==> config.mk <==
export PLATFORM = ihp-sg13g2
export DESIGN_NAME = fifo_rd_packer_flat
export DESIGN_NICKNAME = d
export VERILOG_FILES = /design/src/rtl/fifo_rd_packer_if.sv /design/src/rtl/fifo_rd_packer.sv /design/src/flat_wrapper.sv
export SDC_FILE = /design/constraint.sdc
export NUM_CORES = 1
export LEC_CHECK = 0
export ABC_AREA = 1
export BUFFER_PORTS_ARGS = -buffer_cell sg13g2_buf_2
export CAP_MARGIN = 20
export CORE_MARGIN = 25
export CORE_UTILIZATION = 52
export DETAILED_ROUTE_END_ITERATION = 16
export PLACE_DENSITY = 0.82
export SYNTH_ARGS = -nofsm -noshare
export SYNTH_HDL_FRONTEND = slang
export SYNTH_SLANG_ARGS = --single-unit
==> constraint.sdc <==
create_clock -name clk -period 1.01 [get_ports clk]
set_clock_uncertainty 0.05 [all_clocks]
set_input_delay 0.0505 -clock clk [delete_from_list [all_inputs] [get_ports clk]]
set_output_delay 0.0505 -clock clk [all_outputs]
set_load 0.005 [all_outputs]
==> src/rtl/fifo_rd_packer_if.sv <==
// Bundle between the packer, the async FIFO read port and the downstream
// packed-word consumer. The packer holds the master modport.
interface fifo_rd_packer_if #(
  parameter int DATA_WIDTH = 8,
  parameter int PACK       = 4
);
  logic                         fifo_rd_en;
  logic [DATA_WIDTH-1:0]        fifo_rd_data;
  logic                         fifo_empty;
  logic [PACK*DATA_WIDTH-1:0]   out_data;
  logic [$clog2(PACK):0]        out_beats;
  logic                         out_valid;
  logic                         out_ready;

  // Output stream: a word transfers on any clock edge where out_valid and
  // out_ready are both high; once raised, out_valid, out_data and out_beats
  // stay stable until that transfer, and out_ready is ignored while
  // out_valid is low.
  modport master (
    output fifo_rd_en, out_data, out_beats, out_valid,
    input  fifo_rd_data, fifo_empty, out_ready
  );

  modport slave (
    input  fifo_rd_en, out_data, out_beats, out_valid,
    output fifo_rd_data, fifo_empty, out_ready
  );
endinterface

==> src/rtl/fifo_rd_packer.sv <==
// Pops FIFO words and packs PACK of them LSB-first into one output word.
// Optional partial-word flush on idle timeout: define FIFO_PACK_TIMEOUT_EN.
module fifo_rd_packer #(
  parameter int DATA_WIDTH = 8,
  parameter int PACK       = 4,
  parameter int TIMEOUT    = 16
) (
  input  logic              clk,
  input  logic              rst,
  fifo_rd_packer_if.master  bus,
  output logic [1:0]        dbg_state_o
);
  localparam int CW = $clog2(PACK) + 1;
  localparam int LW = $clog2(PACK);

  typedef enum logic [1:0] {IDLE = 2'd0, FILL = 2'd1, OUT = 2'd2} state_e;

  state_e                     state_q, state_d;
  logic [CW-1:0]              cnt_q, cnt_d;
  logic                       pend_q, pend_d;
  logic [PACK*DATA_WIDTH-1:0] data_q, data_d;
  logic [LW-1:0]              lane;
  logic                       pop;

`ifdef FIFO_PACK_TIMEOUT_EN
  localparam int IW = $clog2(TIMEOUT + 1);
  logic [IW-1:0] idle_q, idle_d;
`endif

  // Gated by rst so no pop is issued while the block is held in reset.
  assign pop = rst && !bus.fifo_empty && (state_q != OUT) &&
               ((int'(cnt_q) + int'(pend_q)) < PACK);
  assign lane = cnt_q[LW-1:0];

  always_comb begin
    state_d = state_q;
    cnt_d   = cnt_q;
    data_d  = data_q;
    pend_d  = pop;
    if (pend_q) begin
      data_d[lane*DATA_WIDTH +: DATA_WIDTH] = bus.fifo_rd_data;
      cnt_d = cnt_q + CW'(1);
    end
    case (state_q)
      IDLE: if (pop) state_d = FILL;
      FILL: begin
        if (pend_q && cnt_q == CW'(PACK - 1)) state_d = OUT;
`ifdef FIFO_PACK_TIMEOUT_EN
        else if (!pend_q && cnt_q != '0 && bus.fifo_empty &&
                 idle_q == IW'(TIMEOUT - 1)) state_d = OUT;
`endif
      end
      OUT: begin
        if (bus.out_ready) begin
          state_d = IDLE;
          cnt_d   = '0;
          data_d  = '0;
        end
      end
      default: state_d = IDLE;
    endcase
  end

`ifdef FIFO_PACK_TIMEOUT_EN
  // Counts consecutive capture-free cycles spent in FILL; saturates.
  always_comb begin
    idle_d = idle_q;
    if (state_q != FILL || state_d != FILL || pend_q) idle_d = '0;
    else if (idle_q != IW'(TIMEOUT)) idle_d = idle_q + IW'(1);
  end
`endif

  always_ff @(posedge clk or negedge rst) begin
    if (!rst) begin
      state_q <= IDLE;
      cnt_q   <= '0;
      pend_q  <= 1'b0;
      data_q  <= '0;
`ifdef FIFO_PACK_TIMEOUT_EN
      idle_q  <= '0;
`endif
    end else begin
      state_q <= state_d;
      cnt_q   <= cnt_d;
      pend_q  <= pend_d;
      data_q  <= data_d;
`ifdef FIFO_PACK_TIMEOUT_EN
      idle_q  <= idle_d;
`endif
    end
  end

  assign bus.fifo_rd_en = pop;
  assign bus.out_valid  = (state_q == OUT);
  assign bus.out_beats  = (state_q == OUT) ? cnt_q : '0;
  assign bus.out_data   = data_q;
  assign dbg_state_o    = state_q;
endmodule

==> src/flat_wrapper.sv <==
// flat-port wrapper written by rule: the top's interface ports become plain ports
module fifo_rd_packer_flat 
#(
  parameter int DATA_WIDTH = 8,
  parameter int PACK       = 4,
  parameter int TIMEOUT    = 16
)
  (clk, rst, dbg_state_o, bus_fifo_rd_en, bus_out_data, bus_out_beats, bus_out_valid, bus_fifo_rd_data, bus_fifo_empty, bus_out_ready);
  fifo_rd_packer_if #(.DATA_WIDTH(DATA_WIDTH), .PACK(PACK)) bus_i ();
  input  logic clk;
  input  logic rst;
  output logic [1:0] dbg_state_o;
  output wire logic [$bits(bus_i.fifo_rd_en)-1:0] bus_fifo_rd_en;
  output wire logic [$bits(bus_i.out_data)-1:0] bus_out_data;
  output wire logic [$bits(bus_i.out_beats)-1:0] bus_out_beats;
  output wire logic [$bits(bus_i.out_valid)-1:0] bus_out_valid;
  input wire logic [$bits(bus_i.fifo_rd_data)-1:0] bus_fifo_rd_data;
  input wire logic [$bits(bus_i.fifo_empty)-1:0] bus_fifo_empty;
  input wire logic [$bits(bus_i.out_ready)-1:0] bus_out_ready;
  assign bus_fifo_rd_en = bus_i.fifo_rd_en;
  assign bus_out_data = bus_i.out_data;
  assign bus_out_beats = bus_i.out_beats;
  assign bus_out_valid = bus_i.out_valid;
  assign bus_i.fifo_rd_data = bus_fifo_rd_data;
  assign bus_i.fifo_empty = bus_fifo_empty;
  assign bus_i.out_ready = bus_out_ready;
  fifo_rd_packer #(.DATA_WIDTH(DATA_WIDTH), .PACK(PACK), .TIMEOUT(TIMEOUT)) u_core (.clk(clk), .rst(rst), .bus(bus_i), .dbg_state_o(dbg_state_o));
endmodule
==> run metrics, run 1 <==
status=finished clean; routed wl Metal3=~2.8 mm; Worst slew margin=0.9128; worst setup path class=reg -> reg; Finished Layout Cells=260; pins over their fanout limit=0; Power Dens Cells=~730 mW/mm^2; Tmin final=0.9320 ns; Crit path buffers/inverters=2; first-pass GRT wire length=~10 mm; Leakage=between 100 and 150 nW; Ys Warns=1; clk slew on worst S/H paths=0.04 ns; post-layout util=0.7104; Num CTS Buffers=9; crit end category=flip-flop; final hold slack=roughly 0.032 ns; clock root cell=buf_4; clock sinks=38; RSZ-0062 raised after global routing=true; worst-path fanout max=8; DRT Metal2 WL=approximately 3.5 mm; GRT Util Overall=0.05763; dpl cells=234; Initial Util=0.5582; Die Wd=about 130 um; Nets=approximately 270; gp weighted congestion=about 0.54; Peak VDD IR=roughly 0.0085 V; top layer in use=Metal4; Std-Cell Rows=19; Final period util=0.9228; DRC=0; share of cells above drive strength 1=0.3038; drt total wl=between 6 and 7 mm; dpl hpwl=about 5 mm; post-route ant nets=0; worst min-delay path class=in -> async; Tap Count=0; Post-Syn Area=0.003021 mm^2; CP peak stage delay=0.19 ns; power share of the clock group=0.236; Critical Path RT=approximately 1.1 ns; Slew Viols, Final=0; core area=around 0.0054 mm^2; post-synthesis cell count=172; input/output buffers=50; switching share of power=0.1427; DRT iter0 DRCs=between 50 and 60; vias post-DR=between 1k and 1.5k; cell area after layout=about 0.0038 mm^2; Int Power=between 2 and 2.5 mW; Die Ht=126.2 um; Comb pwr share=0.043; area delta synth->final=27.27%; Net Switching=between 0.4 and 0.5 mW; Metal4 wire len=around 150 um; # setup viols final=0; slowest cell on the critical path=dfrbpq_1; CP Cell Sequence=inv_2, nor2_2, nand2_2, buf_2, o21ai_1, a21oi_1; DR pass1 iterations=4; crit path DAT=between 0.9 and 1 ns; count of cell types in the netlist=14; Routed wire per std cell=roughly 25 um; gr ovfl total=0; Syn Area/Cell=roughly 18 um^2; sequential area share after synthesis=0.6162; Worst Setup Start Kind=flip-flop; Top delay family on crit path=simple AND/OR/NAND/NOR gates; io pins=just over 50; initial antenna violation count=0; vias per inst=about 5.7; Setup TNS=0 ns; Peak Freq=~1.1 GHz; # diodes=0; Placed Area=about 0.0035 mm^2; vias in the first global route=approximately 1.5k; flops & latches, synth=38; Die Area=between 0.015 and 0.02 mm^2; pin count of the biggest net entering global routing=9; CTS HTree Levels=3; CTS tree=built; clock latency on the worst-skew pair=roughly 0.22 ns; clock buffer depth=2; Seq pwr share=0.721; Final Hold Viols=0; Worst-Margin Slew=between 0.2 and 0.25 ns; Synth Net Count=184; Max Cap Viol=0; filler cell count=between 200 and 300
==> synth_stat cells, drive strengths merged <==
cell / n / share of area
nor2b: 3 / 0.0090
nor2: 9 / 0.026
dfrbpq: 38 / 0.62
inv: 35 / 0.064
a21oi: 35 / 0.11
nand3: 1 / 0.0030
buf: 8 / 0.047
o21ai: 32 / 0.096
nor3: 3 / 0.0090
nand2: 8 / 0.024
==> cell type report <==
cell class / instances / area, um^2 / area share
clock buffer: 9 / 130.6 / 0.03398
clock inverter: 2 / 10.89 / 0.002832
inverter: 35 / 194.1 / 0.05050
multi-input combinational: 91 / 827.4 / 0.2152
sequential: 38 / 1867 / 0.4856
timing repair buffer: 85 / 814.7 / 0.2119
==> metrics by stage <==
stage / setup slack [ns] / power (mW)
finish: 0.07800 / 2.811
global route: -0.01070 / 2.892
CTS: 0.01512 / 2.825
detailed placement: 0.04921 / 2.145
global placement: 0.1145 / 2.141
floorplan: 0.1983 / 2.068
==> power groups by stage <==
stage                     registers, mW  logic [mW]  clock network [mW]
after floorplan                    2.05      0.0191                   0
after global placement             2.05      0.0942                   0
after detailed placement           2.05      0.0968                   0
after CTS                          2.03       0.119               0.680
after global routing               2.03       0.133               0.730
final                              2.03       0.120               0.663
==> cell families after synthesis <==
logic type / Yosys count / share of synthesized area
flops: 38 / 0.6162
buf+inv: 43 / 0.1111
simple gates: 24 / 0.07147
compound gates: 67 / 0.2012
==> per-layer routing <==
metal   track usage  vias up
Metal1            -      767
Metal2       0.1462      659
Metal3      0.09075       43
Metal4            0        0
Metal5            0        -
==> final timing paths <==
check / startpoint / end / slack [ns] / depth (start not counted)
hold reg to reg: u_core.bus.out_data[0] / u_core.bus.out_data[0] / 0.24 / 2
hold / removal: rst / u_core.bus.out_data[15] / 0.03 / 1
min in group clk: rst / u_core.pend_q / 0.10 / 5
setup / recovery: u_core.dbg_state_o[1] / u_core.bus.out_data[7] / 0.08 / 6
setup reg to reg: u_core.dbg_state_o[1] / u_core.bus.out_data[7] / 0.08 / 6
max in group asynchronous: rst / u_core.bus.out_data[8] / 0.44 / 3
==> worst register-to-register path, stage by stage (launching register included) <==
cell and delay (ns):
dfrbpq_1 0.19, inv_2 0.05, nor2_2 0.08, nand2_2 0.14
buf_2 0.16, o21ai_1 0.08, a21oi_1 0.07
==> repair_timing <==
item / CTS / global route
setup buffers: 2 / 3
pin swaps: 1 / 3
endpoints found under the setup margin: 1 / 21
resized for setup: 0 / 8
hold endpoints to repair: 19 / 1
hold buffers: 9 / 1
==> registers in the layout, indices dropped and copies added, names as in the netlist <==
signal,flops
u_core.bus.out_data,32
u_core.cnt_q,3
u_core.dbg_state_o,2
u_core.pend_q,1
==> layout by cell type (no fill, tap or decap), types with 3 or more instances in the layout <==
master         count
nand2_1            4
buf_4             10
nor2_2             4
buf_2             55
dlygate4sd3_1     10
inv_1             35
dfrbpq_2           3
a21oi_1           35
nor3_1             3
nor2_1             5
o21ai_1           32
nand2_2            4
buf_1             19
dfrbpq_1          35
Note: power is estimated with default switching activity, not from simulation.
==> run 2: changes to the inputs <==
ABC_AREA = 0   (was 1)
CELL_PAD_IN_SITES_DETAIL_PLACEMENT = 1   (was default)
CELL_PAD_IN_SITES_GLOBAL_PLACEMENT = 1   (was default)
CORE_UTILIZATION = 42   (was 52)
==> run metrics, run 2 <==
Tap Count=0; final setup margin=about 0.03 ns; Power Dens Cells=around 1300 mW/mm^2; vias in the first global route=1,599; power share of the clock group=0.125; Routed wire per std cell=30.85 um; dpl cells=230; post-synthesis compound-gate area fraction=0.1045; area of the multi-input gates=approximately 0.0011 mm^2; clock root cell=buf_4; clock buffer depth=2; dpl hpwl=between 5 and 6 mm; Peak VDD IR=0.008856 V; core area=~0.0072 mm^2; Ys Warns=1; # setup viols final=0; Slew Viols, Final=0; Critical Path RT=just over 0.9 ns; CTS HTree Levels=3; Yosys top cell area share=0.5797; count of cell types in the netlist=18; Peak Freq=1.020 GHz; DR pass1 iterations=4; DRT Metal2 WL=4.497 mm; sequential area share after synthesis=0.5797; Num CTS Buffers=9; Initial Util=0.4445; Max Cap Viol=0; pin count of the biggest net entering global routing=9; post-synthesis simple-gate area fraction=0.1955; global route hottest layer=Metal2; gp weighted congestion=approximately 0.5; Final Hold Viols=0; GR Metal2 Demand/Resource=0.1570; Die Wd=approximately 140 um; most frequent cells in the layout=buf_2, dfrbpq_1, nand2_1; DRT iter0 DRCs=between 90 and 100; filler cell count=490; Final period util=0.9704; Tmin final=approximately 1 ns; Nets=around 270; Std-Cell Rows=22; Comb pwr share=0.270; grt Metal4 use=0; input/output buffers=50; Leakage=between 150 and 200 nW; clk slew on worst S/H paths=~0.040 ns; vias post-DR=1,521; flops & latches, synth=38; final hold slack=between 0.02 and 0.025 ns; vias per inst=~6.0; area delta synth->final=26.10%; Synth area leader=dfrbpq_1; gr ovfl total=0; Main synth FF type=dfrbpq_1; Metal3 Resource Use GR=0.07817; Syn Area/Cell=19.12 um^2; worst setup path class=reg -> out; count leader, synth=dfrbpq_1; largest family of logic cells by synthesized area=simple AND/OR/NAND/NOR gates; Die Ht=~140 um; multiplexer area fraction after synthesis=0.04520; # diodes=0; total power draw=approximately 5.4 mW; clock latency on the worst-skew pair=between 0.2 and 0.25 ns; post-route ant nets=0; ranking of synthesized cells by area=dfrbpq_1, a21oi_1, nand2_1, buf_8, mux2_1; Int Power=slightly above 4 mW; clock sinks=38; crit end category=primary output; Largest register FFs=32; DRC=0; switching share of power=0.2294; Finished Layout Cells=about 250; Worst Setup Start Kind=flip-flop; status=finished clean; GRT Util Overall=0.05654; Worst-Margin Slew=~0.23 ns; Reg area=approximately 0.0019 mm^2; Metal4 wire len=166 um; pins over their fanout limit=0; Synth Net Count=180; initial antenna violation count=0; DP Worst Slack=0.02646 ns; worst-path fanout max=6; first-pass GRT wire length=around 12 mm; Post-Syn Area=between 0.003 and 0.004 mm^2; RSZ-0062 raised after global routing=true; Seq pwr share=0.605; CTS tree=built; Commonest cells post-synth=dfrbpq_1, nand2_1, a21oi_1; routed wl Metal3=between 3 and 4 mm; share of cells above drive strength 1=0.3228; most common cell after layout, fill and taps aside=buf_2; crit path DAT=around 0.88 ns; Setup TNS=0 ns; worst min-delay path class=in -> reg; Worst slew margin=0.9067; Die Area=0.01889 mm^2; XOR/XNOR Fraction of Synth Area=0; io pins=51; Net Switching=1.232 mW; post-synthesis cell count=between 150 and 200; drt total wl=7.836 mm
## run 2: cell count changes after synthesis, moves of 5 or more
cell	before	now
nand3b_1	0	10
nand2_1	4	28
nor2_1	5	0
o21ai_1	32	10
nor2b_1	3	8
inv_1	34	2
mux2_1	0	8
a21oi_1	35	27
nand3_1	1	9
nand2b_1	0	5
## run 2: worst paths after layout
check,start,endpoint,slack [ns],cells after the start
max in group asynchronous,rst,u_core.dbg_state_o[1],0.47,2
min in group asynchronous,rst,u_core.bus.out_data[4],0.12,2
setup / recovery,u_core.dbg_state_o[1],bus_fifo_rd_en,0.03,4
hold / removal,bus_fifo_rd_data[3],u_core.bus.out_data[3],0.02,3
hold reg to reg,u_core.bus.out_data[22],u_core.bus.out_data[22],0.25,2
setup reg to reg,u_core.cnt_q[0],u_core.bus.out_data[10],0.08,4
## run 2: final cells by class
| type | instances | area share |
|---|---|---|
| sequential | 38 | 0.4619 |
| clock buffer | 9 | 0.03226 |
| timing repair buffer | 89 | 0.2240 |
| inverter | 2 | 0.002688 |
| multi-input combinational | 114 | 0.2764 |
| clock inverter | 2 | 0.002688 |
## run 2: repair_timing
action / 4_1_cts / 5_1_grt
hold buffers: 8 / 2
endpoints found under the hold margin: 12 / 3
setup buffers: 0 / 3
gates resized for setup: 3 / 8
setup endpoints to repair: 1 / 23
pin swaps: 1 / 1
## run 2: worst max-delay path, cell delays in order, from the launching register on
cell,delay (ns)
dfrbpq_2,0.20
nor2b_2,0.09
buf_8,0.08
nor4_2,0.16
buf_2,0.12
## run 2: logic make-up (layout without fill, tap and decap cells)
logic type,Yosys count,after routing
AOI/OAI and AO/OA,37,37
and+or+nand+nor,69,69
muxes,8,8
buffers and inverters,16,102
DFF,38,38
## run 2: power by group through the flow
| stage | clock network, mW | logic (mW) | registers [mW] |
|---|---|---|---|
| floorplan | 0 | 0.762 | 3.20 |
| global placement | 0 | 1.37 | 3.25 |
| detailed placement | 0 | 1.43 | 3.27 |
| CTS | 0.691 | 1.46 | 3.25 |
| global route | 0.753 | 1.61 | 3.31 |
| finish | 0.673 | 1.45 | 3.25 |
## run 2: per-layer routing
| metal | share of wire | vias to the layer above |
|---|---|---|
| Metal1 | - | 769 |
| Metal2 | 0.57 | 724 |
| Metal3 | 0.40 | 28 |
| Metal4 | 0.021 | 0 |
| Metal5 | 0 | - |
## run 2: through the flow
step,area [um^2],utilization
after floorplan,3211,-
after global placement,3681,0.5095
after detailed placement,3681,0.5095
after CTS,3966,0.5490
after global routing,4050,0.5605
final,4050,0.5605
==> run 3: changes to the inputs <==
ABC_AREA = 1   (was 0)
CELL_PAD_IN_SITES_DETAIL_PLACEMENT = default   (was 1)
CELL_PAD_IN_SITES_GLOBAL_PLACEMENT = default   (was 1)
CORE_MARGIN = default   (was 25)
CORE_UTILIZATION = 52   (was 42)
==> run metrics, run 3 (synthesized netlist as in run 1, its figures left out) <==
Die Wd=111.2 um; drt total wl=6.411 mm; post-layout util=0.7089; most common cell after layout, fill and taps aside=buf_2; crit path DAT=approximately 0.85 ns; cell area after layout=between 0.003 and 0.004 mm^2; Peak VDD IR=around 0.0064 V; Peak Freq=1.057 GHz; Routed wire per std cell=between 20 and 25 um; vias per inst=5.645; CTS HTree Levels=3; CTS tree=built; most frequent cells in the layout=buf_2, a21oi_1, dfrbpq_1; Die Area=roughly 0.012 mm^2; Largest register FFs=32; final hold slack=roughly 0.043 ns; GRT Util Overall=0.07358; Tmin final=around 0.95 ns; clk slew on worst S/H paths=around 0.04 ns; share of cells above drive strength 1=0.3205; Leakage=between 100 and 150 nW; Critical Path RT=between 0.9 and 1 ns; clock sinks=38; pins over their fanout limit=0; Worst slew margin=0.9030; # setup viols final=0; worst min-delay path class=in -> reg; Metal4 wire len=152 um; DRT iter0 DRCs=90; vias post-DR=1,462; routed wl Metal3=2.897 mm; filler cell count=about 250; Power Dens Cells=731.1 mW/mm^2; Die Ht=roughly 110 um; dpl cells=around 230; area delta synth->final=27.81%; final setup margin=0.06348 ns; dpl hpwl=~4.8 mm; Tap Count=0; worst-path fanout max=6; gr ovfl total=0; input/output buffers=50; DP Worst Slack=0.04992 ns; Worst Setup Start Kind=flip-flop; clock buffer depth=2; Slew Viols, Final=0; vias in the first global route=between 1k and 1.5k; DRC=0; Max Cap Viol=0; initial antenna violation count=0; core area=~0.0054 mm^2; post-route ant nets=0; clock root cell=buf_4; clock latency on the worst-skew pair=between 0.2 and 0.25 ns; crit end category=primary output; status=finished clean; # diodes=0; DRT Metal2 WL=roughly 3.4 mm; io pins=51; first-pass GRT wire length=9.669 mm; Finished Layout Cells=259; Initial Util=0.5546; Std-Cell Rows=19; worst setup path class=reg -> out; DR pass1 iterations=4; Final Hold Viols=0; pin count of the biggest net entering global routing=9; Final period util=0.9372; RSZ-0062 raised after global routing=true; Worst-Margin Slew=0.2432 ns; Nets=around 270; Placed Area=0.003487 mm^2; gp weighted congestion=around 0.51; Num CTS Buffers=9
run 3: cell types whose count changed in the layout (fill, tap and decap cells not counted), moves of 8 or more:
cell and delta:
a21oi_1 +8, nand3b_1 -10, inv_1 +29, nand2_1 -24, o21ai_1 +22, nand3_1 -8
mux2_1 -8
run 3: final timing paths:
kind	slack, ns	cells after the start	from	endpoint
setup / recovery	0.06	5	u_core.cnt_q[0]	bus_fifo_rd_en
hold / removal	0.04	4	bus_out_ready	u_core.dbg_state_o[1]
setup reg to reg	0.07	6	u_core.cnt_q[0]	u_core.bus.out_data[25]
hold reg to reg	0.24	2	u_core.bus.out_data[23]	u_core.bus.out_data[23]
max in group asynchronous	0.50	2	rst	u_core.bus.out_data[22]
min in group asynchronous	0.16	2	rst	u_core.bus.out_data[31]
run 3: area by class of cell:
cell class | instances | area (um^2) | share of cell area
inverter | 35 | 197.8 | 0.05122
clock inverter | 2 | 10.89 | 0.002820
timing repair buffer | 84 | 827.4 | 0.2143
clock buffer | 9 | 130.6 | 0.03383
multi-input combinational | 91 | 827.4 | 0.2143
sequential | 38 | 1867 | 0.4836
run 3: critical path, cell delays in order (launching register included):
cell and delay [ns]:
dfrbpq_2 0.21, nand2_2 0.07, nor2_2 0.13, inv_2 0.05
nor2b_2 0.09, buf_2 0.08
run 3: routing by layer:
layer	vias to the layer above	part of all wire	track usage
Metal1	759	-	-
Metal2	669	0.52	0.1871
Metal3	34	0.45	0.1148
Metal5	-	0	0
Metal4	0	0.024	0.001556
run 3: through the flow:
step / TNS, ns / power, mW
after CTS: 0 / 2.831
final: 0 / 2.823
after detailed placement: 0 / 2.147
after floorplan: 0 / 2.068
after global placement: 0 / 2.142
after global routing: -0.009929 / 2.910
run 3: power by group:
part	switching, mW	total (mW)	internal [mW]
logic	0.0613	0.122	0.0604
registers	0.0107	2.03	2.02
clock network	0.341	0.673	0.332
run 3: what timing repair did:
action / 4_1_cts / 5_1_grt
hold endpoints to repair: 23 / 1
pin swaps: 1 / 2
gates resized for setup: 1 / 14
setup endpoints to repair: 1 / 21
hold buffers: 9 / 1
setup buffers: 2 / 2
